The PDK used here is IHP SG13G2 with a modified .lib file: the timing, capacitance and power values were changed, while the .lef, .gds and wire RC files are unchanged. All results below are for the modified .lib, and differ from what the original PDK gives.

[config.mk]
export PLATFORM = ihp-sg13g2
export DESIGN_NAME = alu_shift_seq
export DESIGN_NICKNAME = d
export VERILOG_FILES = /design/src/rtl/alu_shift_seq_pkg.sv /design/src/rtl/alu_shift_cin_mux.sv /design/src/rtl/alu_shift_seq.sv
export SDC_FILE = /design/constraint.sdc
export NUM_CORES = 1
export LEC_CHECK = 0
export BUFFER_PORTS_ARGS = -buffer_cell sg13g2_buf_2
export CORE_AREA = 18 18 81 84
export CTS_CLUSTER_DIAMETER = 50
export DETAILED_ROUTE_END_ITERATION = 16
export DIE_AREA = 0 0 99 102
export LIB_FILES = /design/modified/sg13g2_stdcell_typ_1p20V_25C.lib
export PLACE_DENSITY = 0.72
export SLEW_MARGIN = 0
export SYNTH_ARGS = -nofsm -noshare
export SYNTH_HDL_FRONTEND = slang
export SYNTH_SLANG_ARGS = --single-unit
[constraint.sdc]
create_clock -name clk -period 3.05 [get_ports clk]
set_clock_uncertainty 0.2 [all_clocks]
set_input_delay 0.305 -clock clk [delete_from_list [all_inputs] [get_ports clk]]
set_output_delay 0.305 -clock clk [all_outputs]
set_load 0.05 [all_outputs]
[src/rtl/alu_shift_seq_pkg.sv]
// alu_shift_seq_pkg: shared mode codes and FSM state encodings for the shift sequencer
package alu_shift_seq_pkg;

    localparam logic [1:0] ALU_SH_LSR = 2'd0;
    localparam logic [1:0] ALU_SH_ROR = 2'd1;
    localparam logic [1:0] ALU_SH_RCR = 2'd2;
    localparam logic [1:0] ALU_SH_ASR = 2'd3;

    localparam logic [1:0] ST_IDLE = 2'd0;
    localparam logic [1:0] ST_RUN  = 2'd1;
    localparam logic [1:0] ST_DONE = 2'd2;

endpackage

[src/rtl/alu_shift_cin_mux.sv]
// alu_shift_cin_mux: selects the fill bit fed to the shift slice from the latched mode
//   mode     in  2  latched shift mode (LSR/ROR/RCR/ASR)
//   arg_lsb  in  1  operand register bit 0 (ROR fill)
//   arg_msb  in  1  operand register top bit (ASR fill)
//   carry    in  1  carry register (RCR fill)
//   cin      out 1  fill bit for the slice
module alu_shift_cin_mux
    import alu_shift_seq_pkg::*;
(
    input  logic [1:0] mode,
    input  logic       arg_lsb,
    input  logic       arg_msb,
    input  logic       carry,
    output logic       cin
);

    always_comb begin
        cin = (mode == ALU_SH_ROR) ? arg_lsb :
              (mode == ALU_SH_RCR) ? carry   :
              (mode == ALU_SH_ASR) ? arg_msb : 1'b0;
    end

endmodule

[src/rtl/alu_shift_seq.sv]
// alu_shift_seq: multi-step shift/rotate sequencer driving a single-step shift/swap slice
//   clk, reset (async, active-high)
//   start, mode, count, operand, carry_init : instruction request, latched in IDLE
//   arg_l, cin, fn_swap, outn               : to slice
//   bus_res, cout_in                        : from slice
//   result, carry, busy, done               : status to the microcode controller
// Build option: ALU_SHIFT_SWAP_SHORTCUT_EN enables a nibble-swap step that rotates
// by 4 in one cycle during ROR; final result/carry are unchanged, only latency shrinks.
module alu_shift_seq
    import alu_shift_seq_pkg::*;
#(
    parameter int CNT_W  = 3,
    parameter int DATA_W = 8
) (
    input  logic              clk,
    input  logic              reset,
    input  logic              start,
    input  logic [1:0]        mode,
    input  logic [CNT_W-1:0]  count,
    input  logic [DATA_W-1:0] operand,
    input  logic              carry_init,
    output logic [DATA_W-1:0] arg_l,
    output logic              cin,
    output logic              fn_swap,
    output logic              outn,
    input  logic [DATA_W-1:0] bus_res,
    input  logic              cout_in,
    output logic [DATA_W-1:0] result,
    output logic              carry,
    output logic              busy,
    output logic              done
);

    logic [1:0]       state;
    logic [1:0]       mode_r;
    logic [CNT_W-1:0] remaining;
    logic [CNT_W-1:0] rem_nx;

    alu_shift_cin_mux u_cin_mux (
        .mode    (mode_r),
        .arg_lsb (arg_l[0]),
        .arg_msb (arg_l[DATA_W-1]),
        .carry   (carry),
        .cin     (cin)
    );

    always_comb begin
`ifdef ALU_SHIFT_SWAP_SHORTCUT_EN
        fn_swap = (state == ST_RUN) && (mode_r == ALU_SH_ROR) && (remaining >= CNT_W'(4));
`else
        fn_swap = 1'b0;
`endif
        rem_nx  = remaining - (fn_swap ? CNT_W'(4) : CNT_W'(1));
        outn    = state != ST_RUN;
        busy    = state == ST_RUN;
        done    = state == ST_DONE;
        result  = arg_l;
    end

    always_ff @(posedge clk or posedge reset) begin
        if (reset) begin
            state     <= ST_IDLE;
            mode_r    <= ALU_SH_LSR;
            remaining <= '0;
            arg_l     <= '0;
            carry     <= 1'b0;
        end else if (state == ST_IDLE) begin
            if (start) begin
                arg_l     <= operand;
                carry     <= carry_init;
                mode_r    <= mode;
                remaining <= count;
                state     <= (count != '0) ? ST_RUN : ST_DONE;
            end
        end else if (state == ST_RUN) begin
            // After a nibble swap the last bit rotated out sits in the new MSB
            arg_l     <= bus_res;
            carry     <= fn_swap ? bus_res[DATA_W-1] : cout_in;
            remaining <= rem_nx;
            state     <= (rem_nx == '0) ? ST_DONE : ST_RUN;
        end else begin
            state <= ST_IDLE;
        end
    end

endmodule

[ihp-sg13g2_excerpts/config.mk]
# Excerpt of ihp-sg13g2/config.mk
# The design's config.mk overrides what is set with ?=.
export DONT_USE_CELLS += \
sg13g2_lgcp_1 \
sg13g2_sighold \
sg13g2_slgcp_1 \
sg13g2_dfrbp_2
export IO_PLACER_V ?= Metal2
export IO_PLACER_H ?= Metal3
export MIN_ROUTING_LAYER    ?= Metal2
export MAX_ROUTING_LAYER    ?= Metal5
[ihp-sg13g2_excerpts/tech.lef]
# Excerpt of ihp-sg13g2/lef/sg13g2_tech.lef
LAYER Metal1
  TYPE ROUTING ;
  DIRECTION HORIZONTAL ;
  PITCH 0.42 ;
  WIDTH 0.16 ;
END Metal1
LAYER Metal2
  TYPE ROUTING ;
  DIRECTION VERTICAL ;
  PITCH 0.48 ;
  WIDTH 0.20 ;
END Metal2
LAYER Metal3
  TYPE ROUTING ;
  DIRECTION HORIZONTAL ;
  PITCH 0.42 ;
  WIDTH 0.20 ;
END Metal3
LAYER Metal4
  TYPE ROUTING ;
  DIRECTION VERTICAL ;
  PITCH 0.48 ;
  WIDTH 0.20 ;
END Metal4
LAYER Metal5
  TYPE ROUTING ;
  DIRECTION HORIZONTAL ;
  PITCH 0.42 ;
  WIDTH 0.20 ;
END Metal5
# Excerpt of ihp-sg13g2/lef/sg13g2_stdcell.lef
SITE CoreSite
  CLASS CORE ;
  SIZE 0.48 BY 3.78 ;
END CoreSite
[ihp-sg13g2_excerpts/setRC.tcl]
# Excerpt of ihp-sg13g2/setRC.tcl
# Resistance in kohm and capacitance in pF, per um of wire. Final timing uses extracted values instead.
set_layer_rc -layer Metal2 -resistance 2.53519E-03 -capacitance 1.69121E-04
set_layer_rc -layer Metal3 -resistance 1.54329E-03 -capacitance 1.82832E-04
set_layer_rc -layer Metal4 -resistance 6.31424E-04 -capacitance 1.66454E-04
set_layer_rc -layer Metal5 -resistance 6.84051E-04 -capacitance 8.57431E-05
set_wire_rc -signal -resistance 2.07259E-03 -capacitance 1.73072E-04
set_wire_rc -clock -resistance 2.48603E-03 -capacitance 1.44812E-04
[ihp-sg13g2_excerpts/modified/cells.lib]
/* Modified .lib (not the original IHP SG13G2 values) */
/* An excerpt, not the whole library; the values are the modified ones that the flow read. Cells:
   for some kinds of gate, the type with the most total area after synthesis of the first run. It
   also covers part of the worst setup path after synthesis of the first run. Some of that path's
   arcs have their delay table, with only the index points near the path's slews and loads. Further
   tables are examples, with their first few index points only. Other cells, attributes and tables
   are omitted. */
/* /design/modified/sg13g2_stdcell_typ_1p20V_25C.lib (modified) */
library (sg13g2_stdcell_typ_1p20V_25C) {
  delay_model : table_lookup;
  capacitive_load_unit (1,pf);
  leakage_power_unit : "1pW";
  time_unit : "1ns";
  voltage_unit : "1V";
  nom_voltage : 1.2;
  power_lut_template (POWER_7x7ds1) {
    variable_1 : input_transition_time;
    variable_2 : total_output_net_capacitance;
  }
  lu_table_template (TIMING_DELAY_7x7ds1) {
    variable_1 : input_net_transition;
    variable_2 : total_output_net_capacitance;
  }
  power_lut_template (passive_POWER_7x1ds1) {
    variable_1 : input_transition_time;
  }
  cell (sg13g2_a22oi_1) {
    area : 10.8486;
    cell_leakage_power : 176.359;
    pin (Y) {
      direction : "output";
      function : "!((A1*A2)+(B1*B2))";
      timing () {
        related_pin : "A1";
        timing_sense : negative_unate;
        timing_type : combinational;
        cell_rise (TIMING_DELAY_7x7ds1) {
          index_1 ("0.0186, 0.0966");
          index_2 ("0.001, 0.0234");
          values ( \
            "0.102202, 0.350689", \
            "0.155033, 0.413638" \
          );
        }
      }
      internal_power () {
        related_pin : "B2";
        rise_power (POWER_7x7ds1) {
          index_1 ("0.0186, 0.0966, 0.174");
          index_2 ("0.001, 0.0234, 0.039");
          values ( \
            "0.00366206, 0.00400786, 0.00399117", \
            "0.00328731, 0.00368787, 0.00377337", \
            "0.00336148, 0.0036604, 0.00364832" \
          );
        }
      }
    }
    pin (A1) {
      direction : "input";
      capacitance : 0.00328983;
    }
    pin (A2) {
      direction : "input";
      capacitance : 0.00328143;
    }
    pin (B1) {
      direction : "input";
      capacitance : 0.00322014;
    }
    pin (B2) {
      direction : "input";
      capacitance : 0.00319631;
    }
  }
  cell (sg13g2_and4_1) {
    area : 14.5152;
    cell_leakage_power : 157.985;
    pin (X) {
      direction : "output";
      function : "(A*B*C*D)";
      timing () {
        related_pin : "A";
        timing_sense : positive_unate;
        timing_type : combinational;
        cell_rise (TIMING_DELAY_7x7ds1) {
          index_1 ("0.0186, 0.0966");
          index_2 ("0.001, 0.0234");
          values ( \
            "0.168399, 0.291042", \
            "0.212913, 0.336571" \
          );
        }
      }
    }
    pin (A) {
      direction : "input";
      capacitance : 0.00229868;
    }
    pin (B) {
      direction : "input";
      capacitance : 0.00242092;
    }
    pin (C) {
      direction : "input";
      capacitance : 0.00241645;
    }
    pin (D) {
      direction : "input";
      capacitance : 0.00242418;
    }
  }
  cell (sg13g2_buf_1) {
    area : 7.2576;
    cell_leakage_power : 97.079;
    pin (X) {
      direction : "output";
      function : "A";
    }
    pin (A) {
      direction : "input";
      capacitance : 0.0026708;
    }
  }
  cell (sg13g2_buf_2) {
    area : 9.072;
    pin (X) {
      direction : "output";
      function : "A";
      timing () {
        related_pin : "A";
        timing_sense : positive_unate;
        timing_type : combinational;
        cell_rise (TIMING_DELAY_7x7ds1) {
          index_1 ("0.0186, 0.0966, 0.174, 0.3294");
          index_2 ("0.001, 0.0468");
          values ( \
            "0.0639179, 0.14387", \
            "0.1066, 0.187784", \
            "0.134216, 0.217089", \
            "0.174183, 0.261877" \
          );
        }
      }
    }
    pin (A) {
      direction : "input";
      capacitance : 0.00309073;
    }
  }
  cell (sg13g2_dfrbpq_1) {
    area : 48.9888;
    cell_leakage_power : 500.306;
    pin (Q) {
      direction : "output";
      function : "IQ";
      timing () {
        related_pin : "CLK";
        timing_sense : non_unate;
        timing_type : rising_edge;
        cell_rise (TIMING_DELAY_7x7ds1) {
          index_1 ("0.0186, 0.0966");
          index_2 ("0.001, 0.0234");
          values ( \
            "0.237594, 0.336765", \
            "0.294702, 0.394747" \
          );
        }
      }
    }
    pin (CLK) {
      direction : "input";
      capacitance : 0.00318513;
      internal_power () {
        rise_power (passive_POWER_7x1ds1) {
          index_1 ("0.0186, 0.0966, 0.174");
          values ( \
            "0.00916884, 0.00884821, 0.00887013" \
          );
        }
      }
    }
    pin (D) {
      direction : "input";
      capacitance : 0.00163256;
    }
    pin (RESET_B) {
      direction : "input";
      capacitance : 0.00584966;
    }
    ff (IQ,IQN) {
      clear : "RESET_B'";
      clocked_on : "CLK";
      next_state : "D";
    }
  }
  cell (sg13g2_inv_1) {
    area : 5.4432;
    cell_leakage_power : 62.3732;
    pin (Y) {
      direction : "output";
      function : "!(A)";
      timing () {
        related_pin : "A";
        timing_sense : negative_unate;
        timing_type : combinational;
        cell_rise (TIMING_DELAY_7x7ds1) {
          index_1 ("0.3294, 0.6408");
          index_2 ("0.039, 0.0648");
          values ( \
            "0.503073, 0.661208", \
            "0.680806, 0.887528" \
          );
        }
      }
    }
    pin (A) {
      direction : "input";
      capacitance : 0.00346961;
    }
  }
  cell (sg13g2_mux2_1) {
    area : 18.144;
    cell_leakage_power : 330.094;
    pin (X) {
      direction : "output";
      function : "(!S*A0)+(S*A1)";
      timing () {
        related_pin : "A0";
        timing_sense : positive_unate;
        timing_type : combinational;
        cell_rise (TIMING_DELAY_7x7ds1) {
          index_1 ("0.0186, 0.0966, 0.174");
          index_2 ("0.001, 0.0234");
          values ( \
            "0.158636, 0.300437", \
            "0.229945, 0.372414", \
            "0.27847, 0.422733" \
          );
        }
      }
    }
    pin (A0) {
      direction : "input";
      capacitance : 0.00297519;
    }
    pin (A1) {
      direction : "input";
      capacitance : 0.00308653;
    }
    pin (S) {
      direction : "input";
      capacitance : 0.00540383;
    }
  }
  cell (sg13g2_nand2_1) {
    area : 7.2576;
    cell_leakage_power : 106.432;
    pin (Y) {
      direction : "output";
      function : "!(A*B)";
      timing () {
        related_pin : "B";
        timing_sense : negative_unate;
        timing_type : combinational;
        cell_fall (TIMING_DELAY_7x7ds1) {
          index_1 ("0.0186, 0.0966");
          index_2 ("0.039, 0.0648, 0.108");
          values ( \
            "0.381799, 0.591265, 0.942158", \
            "0.456761, 0.666744, 1.01769" \
          );
        }
      }
    }
    pin (A) {
      direction : "input";
      capacitance : 0.00369399;
    }
    pin (B) {
      direction : "input";
      capacitance : 0.00381199;
    }
  }
  cell (sg13g2_nor2b_1) {
    area : 9.072;
    cell_leakage_power : 88.5754;
    pin (Y) {
      direction : "output";
      function : "!(A+!B_N)";
      timing () {
        related_pin : "A";
        timing_sense : negative_unate;
        timing_type : combinational;
        cell_rise (TIMING_DELAY_7x7ds1) {
          index_1 ("0.0186, 0.0966");
          index_2 ("0.001, 0.0234, 0.039");
          values ( \
            "0.0713504, 0.339538, 0.521677", \
            "0.117673, 0.410787, 0.593159" \
          );
        }
      }
    }
    pin (A) {
      direction : "input";
      capacitance : 0.00304042;
    }
    pin (B_N) {
      direction : "input";
      capacitance : 0.00235657;
    }
  }
  cell (sg13g2_o21ai_1) {
    area : 9.072;
    cell_leakage_power : 115.242;
    pin (Y) {
      direction : "output";
      function : "!((A1+A2)*B1)";
      timing () {
        related_pin : "A1";
        timing_sense : negative_unate;
        timing_type : combinational;
        cell_rise (TIMING_DELAY_7x7ds1) {
          index_1 ("0.0186, 0.0966");
          index_2 ("0.001, 0.0234, 0.039");
          values ( \
            "0.128336, 0.429364, 0.635489", \
            "0.183069, 0.491581, 0.69825" \
          );
        }
      }
      internal_power () {
        related_pin : "B1";
        rise_power (POWER_7x7ds1) {
          index_1 ("0.0186, 0.0966");
          index_2 ("0.001, 0.0234, 0.039");
          values ( \
            "0.00144996, 0.00188966, 0.00188313", \
            "0.00131865, 0.00168758, 0.00172094" \
          );
        }
      }
    }
    pin (A1) {
      direction : "input";
      capacitance : 0.00323669;
    }
    pin (A2) {
      direction : "input";
      capacitance : 0.00320698;
    }
    pin (B1) {
      direction : "input";
      capacitance : 0.00308124;
    }
  }
  cell (sg13g2_or3_1) {
    area : 12.7008;
    cell_leakage_power : 84.1269;
    pin (X) {
      direction : "output";
      function : "(A+B+C)";
      timing () {
        related_pin : "A";
        timing_sense : positive_unate;
        timing_type : combinational;
        cell_rise (TIMING_DELAY_7x7ds1) {
          index_1 ("0.0186, 0.0966, 0.174");
          index_2 ("0.001, 0.0234");
          values ( \
            "0.119429, 0.244564", \
            "0.195068, 0.320932", \
            "0.246492, 0.374377" \
          );
        }
      }
    }
    pin (A) {
      direction : "input";
      capacitance : 0.00223104;
    }
    pin (B) {
      direction : "input";
      capacitance : 0.00217376;
    }
    pin (C) {
      direction : "input";
      capacitance : 0.00206665;
    }
  }
  cell (sg13g2_tielo) {
    area : 7.2576;
    cell_leakage_power : 77.5163;
    pin (L_LO) {
      direction : "output";
      function : "0";
    }
  }
}
Results with the modified .lib:
# Word level (Yosys, flattened, before mapping)
# Index checks and enable logic that the tools add are counted.
dict set report totals {
  word_cells 36
  out_inout_bits 22
  inputBits 26
  reg_bits 16
}
dict set report classes {
  n_reduce_logical 6
  addsub 1
  n_eq_ne 7
  n_mux 17
}
# cell n
set ops {}
lappend ops {{8-bit 2-to-1 mux} 3}
lappend ops {{2-bit 2-to-1 mux} 5}
lappend ops {{3-bit 2-to-1 mux} 3}
lappend ops {{2-bit equality test, second input constant} 3}
lappend ops {{1-bit 2-to-1 mux} 6}
lappend ops {{2-bit by 1-bit equality test with 1-bit output, second input constant} 2}
lappend ops {{2-bit AND reduction} 2}
lappend ops {{3-bit zero test} 1}
lappend ops {{3-bit nonzero test} 1}
lappend ops {{3-bit by 1-bit subtractor with 3-bit output, second input constant} 1}
lappend ops {{2-bit zero test} 1}
lappend ops {{2-bit by 1-bit inequality test with 1-bit output, second input constant} 1}
lappend ops {{2-bit inequality test, second input constant} 1}
lappend ops {{2-bit nonzero test} 1}

# Depth between registers and ports, before layout
# Gate-level depths: netlist of the first run.
dict set report depth {
  ltp_word 5
  depth_mapped 4
  ltp_nobuf 3
}

# Hierarchy
# A second synthesis of the first run with hierarchy kept.
dict set report unflattened {
  hier_cells 97
  area_unflattened_um2 1623.1
}
# module cells_per_inst area_per_inst_um2 instances seq_area_each_um2
set by_module_without_submodules {}
lappend by_module_without_submodules {alu_shift_seq 94 1577.8 1 783.8}
lappend by_module_without_submodules {alu_shift_cin_mux 3 45.4 1 0.0}

# Least setup slack after synthesis of the first run
# No wires, ideal clock.
dict set report synth_path {
  path_type {reg2out}
  start {reg state[0]}
  end {out busy}
  path_slack_ns 0.594
  arrival_time_ns 1.951
  path_stages_with_launch 5
  n_path_buf 2
  t_required_ns 2.545
  path_cell_list {dfrbpq_1 -> buf_2 -> buf_2 -> nand2_1 -> inv_1}
}
dict set report synth_via {
  elab_chain_cells 1
}
# item line_no
set synth_rtl {}
lappend synth_rtl {{from (decl)} alu_shift_seq.sv:34} ;# logic [1:0] state;
lappend synth_rtl {{from (signal assigned)} alu_shift_seq.sv:73} ;# state <= (count != '0) ? ST_RUN : ST_DONE;
lappend synth_rtl {{from (signal assigned)} alu_shift_seq.sv:80} ;# state <= (rem_nx == '0) ? ST_DONE : ST_RUN;
lappend synth_rtl {{2-bit by 1-bit equality test with 1-bit output} alu_shift_seq.sv:55} ;# busy = state == ST_RUN;
lappend synth_rtl {{to (decl)} alu_shift_seq.sv:30} ;# output logic busy,
# Every way passes these cells.

# Final worst setup path of the first run
dict set report layout_path {
  start {reg state[0]}
  end {reg remaining[2]}
}
dict set report layout_via {
  elab_chain_cells 3
  word_cells_on_any_way 6
  cone_classes {eq/ne: 2; mux: 1; reduce/logical: 3}
}
# item line_no
set layout_rtl {}
lappend layout_rtl {{2-bit by 1-bit equality test with 1-bit output or 2-bit zero test (tied branches)} {alu_shift_seq.sv:75, alu_shift_seq.sv:67}}
lappend layout_rtl {{2-bit nonzero test (no line) or 2-bit inequality test (tied branches)} --}
lappend layout_rtl {{2-bit AND reduction (no line)} --}
lappend layout_rtl {{to (signal assigned)} alu_shift_seq.sv:72} ;# remaining <= count;
lappend layout_rtl {{to (signal assigned)} alu_shift_seq.sv:79} ;# remaining <= rem_nx;
lappend layout_rtl {{to (decl)} alu_shift_seq.sv:36} ;# logic [CNT_W-1:0] remaining;
# Parallel ways exist; a longest one is shown, timed or not.
# A chain may end at the register's enable or synchronous reset.

# Use of the excerpt's cells after synthesis of the first run
# cell n total_area_um2
set synth_cells_by_type {}
lappend synth_cells_by_type {dfrbpq_1 16 783.8}
lappend synth_cells_by_type {o21ai_1 23 208.7}
lappend synth_cells_by_type {a22oi_1 10 108.5}
lappend synth_cells_by_type {buf_1 14 101.6}
lappend synth_cells_by_type {mux2_1 3 54.4}
lappend synth_cells_by_type {nor2b_1 4 36.3}
lappend synth_cells_by_type {nand2_1 4 29.0}
lappend synth_cells_by_type {buf_2 3 27.2}
lappend synth_cells_by_type {inv_1 5 27.2}
lappend synth_cells_by_type {or3_1 2 25.4}
lappend synth_cells_by_type {and4_1 1 14.5}
lappend synth_cells_by_type {tielo 1 7.3}
lappend synth_cells_by_type {{types not in the excerpt (10)} 18 177.8}
lappend synth_cells_by_type {{all cells} 104 1601.7}

# Cell delays on the worst setup path before layout of the first run
# No wires, ideal clock.
dict set report synth_path_start {
  path_type {reg2out}
  launch_clock_arrival_ns 0.0000
}
# cell arc edges input_transition_ns fanout output_load_pF arc_delay_ns out_arrival_ns
set synth_arcs {}
lappend synth_arcs {dfrbpq_1 {CLK -> Q} {rise -> rise} 0.0000 5 0.0181 0.2994 0.2994}
lappend synth_arcs {buf_2 {A -> X} {rise -> rise} 0.1257 10 0.0321 0.1725 0.4719}
lappend synth_arcs {buf_2 {A -> X} {rise -> rise} 0.0885 10 0.0331 0.1590 0.6310}
lappend synth_arcs {nand2_1 {B -> Y} {rise -> fall} 0.0897 2 0.0534 0.5673 1.1983}
lappend synth_arcs {inv_1 {A -> Y} {fall -> rise} 0.6157 1 0.0500 0.7530 1.9512}
dict set report synth_capture {
  arrival_time_ns 1.9512
  t_required_ns 2.5450
  path_slack_ns 0.5938
}

Results with the modified .lib:
==> results of run 1 <==
routing by layer:
layer   global-route usage  wire length (um)  vias to the layer above
Metal5                   0                 0                        -
Metal4            0.000940                60                        0
Metal3              0.0888              1650                       16
Metal2               0.127              1970                      393
Metal1                   -                 -                      452
power by group through the flow:
stage	logic, mW	clock network [mW]	registers [mW]
floorplan	0.360	0	0.469
global placement	0.548	0	0.413
detailed placement	0.553	0	0.415
CTS	0.554	0.0830	0.411
global route	0.588	0.0911	0.420
finish	0.551	0.0828	0.409
registers in the layout, summed over array words and instances (netlist names):
register   count
mode_r         2
remaining      3
state          2
arg_l          8
carry          1
critical path, delay by kind of cell, from the launching register on:
family / cells / cell delay, ps
AOI/OAI and AO/OA: 1 / 230
buffers and inverters: 1 / 220
DFF: 1 / 380
and+or+nand+nor: 2 / 740
cells by family (layout without fill, tap and decap cells):
family,count (synthesis),in the layout
AO/OA/AOI/OAI,37,37
buffers and inverters,22,65
AND/OR/NAND/NOR,25,25
flip-flops,16,16
multiplexers,3,3
other,1,1
layout make-up:
| cell class | instances | share of cell area |
|---|---|---|
| Timing Repair Buffer | 55 | 0.241 |
| Sequential cell | 16 | 0.392 |
| Clock buffer | 5 | 0.0227 |
| Multi-Input combinational cell | 65 | 0.327 |
| Tie cell | 1 | 0.00363 |
| Inverter | 5 | 0.0136 |
layout by cell type (no fill, tap or decap):
cell	synthesis	layout
mux2_1	3	3
nor4_1	1	1
inv_1	5	5
nor3_1	2	2
nand3b_1	1	1
buf_1	14	9
and4_1	1	1
or3_1	2	2
nand2b_1	3	3
nor2_2	1	1
tielo	1	1
buf_2	3	51
dfrbpq_1	16	16
a22oi_1	10	10
a21oi_1	3	3
nor2b_2	2	2
nand2_1	4	4
nor2b_1	4	4
nor2_1	3	3
a221oi_1	1	1
o21ai_1	23	23
and2_1	1	1
metrics by stage:
step                      cell area [um^2]  hold slack (ps)  instances   util
after floorplan                       1600              323        104      -
after detailed placement              1960              347        142  0.488
final                                 2000              219        147  0.499
after CTS                             2000              218        147  0.499
after global placement                1960              347        142  0.488
after global routing                  2000              221        147  0.499
path summary, 6_finish.rpt:
| check | start | endpoint | slack (ps) | cells after the start |
|---|---|---|---|---|
| min in group asynchronous | reset | arg_l[4] | 510 | 2 |
| worst max register to register | state[0] | remaining[2] | 1000 | 4 |
| max in group asynchronous | reset | arg_l[1] | 1850 | 3 |
| worst min register to register | carry | carry | 360 | 2 |
| worst min-delay path | mode[0] | mode_r[0] | 220 | 2 |
| worst max-delay path | state[0] | remaining[2] | 1000 | 4 |
==> results.md, run 1 <==
* Setup TNS at 0 ps
* Worst-case vdd ir drop at 0.00483 V
* Post-synthesis compound-gate area fraction at 0.224
* Logic gate share of total power at 0.528
* Synthesized area per cell at 15.4 um^2
* YS warnings at 1
* Slowest stage delay, CP at 380 ps
* Register area at 784 um^2
* # Taps at 0
* Critical path class: flip-flop to flip-flop
* P&R area growth vs syn at 24.9%
* Critical path fanouts, max at 8
* Crit-path cells: buf_1 > nor2b_2 > a221oi_1 > nor4_1
* Switching power at 0.482 mW
* Global-route wire length before repair at 5750 um
* Chip Height at 102 um
* Sequential share of the synthesized area at 0.489
* Sequential share of power at 0.392
* Worst-Margin Slew at 355 ps
* Main combinational cell family by area after synthesis: compound AO/OA/AOI/OAI gates
* Gr usage total at 0.0534
* DRT iter0 DRCs at 60
* GRT Residual Overflow at 0
* Synth Cell Area at 1600 um^2
* Pwr dens at 521 nW/um^2
* Worst hold path type: input pin to flip-flop
* RSZ-0062 raised after global routing: false
* Max Root-Sink Buffers at 2
* CTS resizes at 0
* Worst-Skew Late Latency at 230 ps
* Sw Ratio at 0.462
* Post-layout min period at 2050 ps
* WP data arrival at 1800 ps
* Clock network fraction of total power at 0.079
* Most frequent cell after synthesis: o21ai_1
* Share of layout cells above drive strength 1 at 0.367
* Nets at 175
* Router iterations before antenna repair at 4
* PnR worst setup slack at 1000 ps
* Max-capacitance violation count at 0
* Initial antenna violation count at 0
* P_leak at 168 nW
* DIE AREA at 10100 um^2
* Via count at 861
* Final Max Tran Viols at 0
* Synthesized Nets at 130
* Initial Utilization at 0.400
* Num rows at 17
* Synth top cells by count: o21ai_1, dfrbpq_1, buf_1
* Final setup vio count at 0
* # clock sinks at 16
* Final Cycle Share at 0.672
* Crit. End Element: flip-flop
* Slowest cell on the critical path: dfrbpq_1
* CTS H-tree depth at 2
* Root Driver: buf_2
* Yosys cell types at 22
* Vias in the first global route at 938
* DP HPWL at 3090 um
* Top-area cell type share of the netlist area at 0.489
* WL/cell at 25.0 um
* Rel. slew slack at 0.858
* Yosys top cell by area: dfrbpq_1
* Clock-pin slew on the worst setup and hold paths at 70 ps
* P_int at 0.560 mW
* Largest net degree at the start of global routing at 9
* Antenna cells at 0
* Simple-gate share of the synthesized area at 0.151
* Post-CTS Hold Buffers at 0
* CTS buffer count at 5
* Mux cell area share after synthesis at 0.0340
* Pre-CTS setup slack at 1050 ps
* Core area at 4010 um^2
* Max-fanout violation count at 0
* Post-synthesis xor/xnor area fraction at 0
* Filler cells at 252
* DRC at 0
* Multi-input logic area at 655 um^2
* Total detailed-routing wirelength at 3680 um
* CTS tree: built
* Worst endpoint required time at 2800 ps
* Placer Congestion at 0.483
* DR vias/cell at 5.86
* Post-route ant nets at 0
* Final Hold Viols at 0
* Tot Pwr at 1.04 mW
* Synth Register Bits at 16
* Post-CTS Setup Inserts at 0
* Main area contributors after synthesis: dfrbpq_1, o21ai_1, a22oi_1
* Top_reg_cell synth: dfrbpq_1
* Outcome: finished, final reports clean
* Die X at 99 um
* Crit start category: flip-flop
* Peak Freq at 0.488 GHz
* Port Buffers at 46
* Cells after synthesis at 104
* I/O pins at 48
(Power assumes the default switching activity.)
==> run 2: changes to the inputs <==
--- a/config.mk
+++ b/config.mk
@@ -11,7 +11,7 @@
 export DETAILED_ROUTE_END_ITERATION = 16
 export DIE_AREA = 0 0 99 102
 export LIB_FILES = /design/modified/sg13g2_stdcell_typ_1p20V_25C.lib
-export PLACE_DENSITY = 0.72
+export PLACE_DENSITY = 0.74
 export SLEW_MARGIN = 0
 export SYNTH_ARGS = -nofsm -noshare
 export SYNTH_HDL_FRONTEND = slang
==> constraint.sdc (replaced) <==
create_clock -name clk -period 1.8 [get_ports clk]
set_clock_uncertainty 0.2 [all_clocks]
set_input_delay 0.18 -clock clk [delete_from_list [all_inputs] [get_ports clk]]
set_output_delay 0.18 -clock clk [all_outputs]
set_load 0.05 [all_outputs]
Results with the modified .lib:
==> results.md, run 2 (synthesized netlist as in run 1, its figures left out) <==
* Reg-to-reg slack, setup at 50 ps
* Router iterations before antenna repair at 4
* Port Buffers at 46
* Sequential share of power at 0.377
* Final Hold Viols at 0
* Post-layout min period at 1750 ps
* CTS tree: built
* P&R area growth vs syn at 32.2%
* Post-route ant nets at 0
* Outcome: finished, final reports clean
* # clock sinks at 16
* Initial antenna violation count at 0
* Commonest cells after routing, fill and taps aside: buf_2, o21ai_1, buf_1
* Critical path class: flip-flop to flip-flop
* Global-route wire length before repair at 5910 um
* Register area at 791 um^2
* DRC at 0
* Via count at 925
* Worst-Margin Slew at 357 ps
* Antenna cells at 0
* Max FFs per register at 8
* Pre-CTS setup slack at 12.2 ps
* Reg with most FFs: arg_l
* Worst endpoint required time at 1590 ps
* Sw Ratio at 0.458
* Setup TNS at 0 ps
* Clock network fraction of total power at 0.088
* Critical path fanouts, max at 7
* Initial Utilization at 0.400
* Logic gate share of total power at 0.535
* Vias in the first global route at 919
* Chip Height at 102 um
* Crit start category: flip-flop
* Largest net degree at the start of global routing at 9
* Design Area, Final at 2120 um^2
* Worst-Skew Late Latency at 230 ps
* Placer Congestion at 0.498
* Filler cells at 241
* P_int at 1.01 mW
* Multi-input logic area at 679 um^2
* Pwr dens at 882 nW/um^2
* Clock-pin slew on the worst setup and hold paths at 70 ps
* Peak Freq at 0.571 GHz
* RSZ-0062 raised after global routing: true
* CTS buffer count at 5
* CTS H-tree depth at 2
* PnR worst setup slack at 47.4 ps
* Max Root-Sink Buffers at 2
* Switching power at 0.856 mW
* Rel. slew slack at 0.858
* Total detailed-routing wirelength at 3920 um
* Crit. End Element: flip-flop
* Final Util at 0.528
* Placed instance area at 1990 um^2
* Worst hold path type: input pin to flip-flop
* WP data arrival at 1550 ps
* Share of layout cells above drive strength 1 at 0.427
* Final setup vio count at 0
* # Taps at 0
* Num rows at 17
* Final Max Tran Viols at 0
* Worst-case vdd ir drop at 0.00378 V
* Nets at 182
* Top flop regs: arg_l (8), remaining (3)
* GRT Residual Overflow at 0
* P_leak at 161 nW
* Final Cycle Share at 0.974
* DP HPWL at 3130 um
* I/O pins at 48
* Root Driver: buf_2
* Die X at 99 um
* Max-fanout violation count at 0
* DR vias/cell at 5.89
* DIE AREA at 10100 um^2
* Max-capacitance violation count at 0
* Core area at 4010 um^2
* DRT iter0 DRCs at 80
* Gr usage total at 0.0541
* Leading cell type in the layout, fill and taps excluded: buf_2
* WL/cell at 24.9 um
## run 2: changes by cell type in the layout (fill, tap and decap cells not counted), moves of 2 or more
cell      before  now
dfrbpq_2       0    4
inv_1          5    3
buf_1          9   16
buf_2         51   54
dfrbpq_1      16   12
## run 2: critical path: stages, from the launching register on
cell and delay, ps:
dfrbpq_2 360, buf_2 170, inv_1 130, a221oi_1 410
nor4_2 250
## run 2: power by group through the flow
stage	Sequential (mW)	Clock (mW)	Combinational [mW]
2_1_floorplan	0.797	0	0.622
3_3_place_gp	0.699	0	0.947
3_5_place_dp	0.704	0	0.965
4_1_cts	0.701	0.167	0.971
5_1_grt	0.723	0.181	1.06
6_report	0.705	0.164	0.999
## run 2: per-stage QoR
stage / total power [mW] / hold slack, ps / cells
global route: 1.96 / 71.3 / 157
CTS: 1.84 / 72.0 / 154
detailed placement: 1.67 / 312 / 145
global placement: 1.65 / 319 / 145
finish: 1.87 / 81.3 / 157
floorplan: 1.42 / 223 / 104
## run 2: final cells by class
class                   instances  area share
flip-flops and latches         16       0.374
multi-input cells              65       0.320
repair buffers                 62       0.254
clock buffers                   8      0.0317
inverters                       5      0.0163
tie cells                       1     0.00343
## run 2: worst paths after layout
| path | startpoint | endpoint | depth (start not counted) |
|---|---|---|---|
| setup / recovery | state[0] | remaining[2] | 4 |
| hold / removal | mode[1] | mode_r[1] | 2 |
| setup reg to reg | state[0] | remaining[2] | 4 |
| hold reg to reg | carry | carry | 2 |
| max in group asynchronous | reset | arg_l[4] | 3 |
| min in group asynchronous | reset | remaining[1] | 2 |
## run 2: repair_timing
item | in CTS | in global routing
endpoints found under the setup margin | 3 | 18
pin swaps | 0 | 4
hold buffers | 0 | 0
setup buffers | 1 | 3
resized for setup | 1 | 7
hold endpoints to repair | 0 | 0
## run 2: layer usage
metal	track usage	wire [um]	up-vias
Metal5	0	0	-
Metal4	0.000940	126	0
Metal3	0.0792	1600	31
Metal2	0.143	2190	425
Metal1	-	-	469
==> run 3: changes to the inputs <==
--- a/config.mk
+++ b/config.mk
@@ -11,6 +11,7 @@
 export DETAILED_ROUTE_END_ITERATION = 16
 export DIE_AREA = 0 0 99 102
 export LIB_FILES = /design/modified/sg13g2_stdcell_typ_1p20V_25C.lib
+export MAX_ROUTING_LAYER = Metal4
 export PLACE_DENSITY = 0.74
 export SLEW_MARGIN = 0
 export SYNTH_ARGS = -nofsm -noshare
Results with the modified .lib:
==> results.md, run 3 (synthesized netlist as in run 1, its figures left out) <==
* Setup TNS at 0 ps
* I/O pins at 48
* Total detailed-routing wirelength at 3920 um
* DP HPWL at 3130 um
* Rel. slew slack at 0.855
* Port Buffers at 46
* CTS buffer count at 5
* Final Cycle Share at 0.980
* Design Area, Final at 2120 um^2
* Initial antenna violation count at 0
* Worst-Skew Late Latency at 230 ps
* GRT Residual Overflow at 0
* Max-capacitance violation count at 0
* Final hold slack at 81.3 ps
* Router iterations before antenna repair at 4
* Leading cell type in the layout, fill and taps excluded: buf_2
* Chip Height at 102 um
* Critical path class: flip-flop to flip-flop
* GR peak layer: Metal2
* # clock sinks at 16
* Post-layout min period at 1760 ps
* Largest net degree at the start of global routing at 9
* Reg with most FFs: arg_l
* Final Max Tran Viols at 0
* Nets at 182
* Global-route wire length before repair at 5920 um
* Peak Freq at 0.567 GHz
* WP data arrival at 1550 ps
* RSZ-0062 raised after global routing: true
* Die X at 99 um
* Max Root-Sink Buffers at 2
* Clock-pin slew on the worst setup and hold paths at 70 ps
* Initial Utilization at 0.400
* Max FFs per register at 8
* Vias in the first global route at 921
* Top flop regs: arg_l (8), remaining (3)
* Filler cells at 241
* P&R area growth vs syn at 32.2%
* Crit. End Element: flip-flop
* P_leak at 161 nW
* Metal2 Use GR at 0.143
* Core area at 4010 um^2
* Worst endpoint required time at 1590 ps
* CTS H-tree depth at 2
* Worst-Margin Slew at 364 ps
* CTS tree: built
* Metal3 usage at 0.0792
* DR vias/cell at 5.90
* Final Hold Viols at 0
* Placed instance area at 1990 um^2
* WL/cell at 25.0 um
* Worst-case vdd ir drop at 0.00378 V
* # Taps at 0
* Via count at 927
* Placer Congestion at 0.623
* Gr usage total at 0.0747
* Final setup vio count at 0
* Worst hold path type: input pin to flip-flop
* DRC at 0
* Critical path fanouts, max at 7
* Max-fanout violation count at 0
* Pwr dens at 884 nW/um^2
* Antenna cells at 0
* Final cell count without fillers at 157
* Outcome: finished, final reports clean
* Num rows at 17
* Commonest cells after routing, fill and taps aside: buf_2, o21ai_1, buf_1
* Crit start category: flip-flop
* Metal4 GRT Util at 0.000940
* Post-route ant nets at 0
* Share of layout cells above drive strength 1 at 0.427
* DIE AREA at 10100 um^2
* DRT iter0 DRCs at 73
* Root Driver: buf_2
* Placed Instances at 145
==> run 3: cell counts in the layout (fill, tap and decap cells not counted) <==
Identical to the previous run, type by type.
==> run 3: layout make-up <==
cell class	count	area (um^2)	share of cell area
clock buffer	8	67.1	0.0317
inverter	5	34.5	0.0163
multi-input combinational	65	679	0.320
sequential	16	791	0.374
tie	1	7.26	0.00343
timing repair buffer	62	539	0.254
==> run 3: metal layers <==
metal	vias to the layer above	wire length, um
Metal1	470	-
Metal2	418	2190
Metal3	39	1600
Metal4	0	131
Metal5	-	0
==> run 3: final timing paths <==
check	start	end	slack (ps)	cells past startpoint
max	state[0]	remaining[2]	40	4
min	mode[1]	mode_r[1]	80	2
max reg2reg	state[0]	remaining[2]	40	4
min reg2reg	arg_l[3]	arg_l[3]	380	2
max in group asynchronous	reset	arg_l[4]	870	3
min in group asynchronous	reset	remaining[1]	180	2
==> run 3: metrics by stage <==
step	power (mW)	utilization	setup WS (ps)
after floorplan	1.42	-	107
after global placement	1.65	0.496	16.8
after detailed placement	1.67	0.496	12.2
after CTS	1.84	0.516	2.78
after global routing	1.96	0.528	-49.9
final	1.87	0.528	36.1
==> run 3: repair_timing <==
item | CTS | global route
pin swaps | 0 | 4
setup buffers | 1 | 3
endpoints found under the hold margin | 0 | 0
hold buffers | 0 | 0
gates resized for setup | 1 | 7
setup endpoints to repair | 3 | 18
==> run 3: report_power, final <==
part | switching, mW | internal [mW]
combinational | 0.664 | 0.337
sequential | 0.106 | 0.599
clock | 0.0884 | 0.0756
==> run 3: worst max-delay path, stage by stage, from the launching register on <==
cell      delay, ps
dfrbpq_2        360
buf_2           170
inv_1           130
a221oi_1        410
nor4_2          250
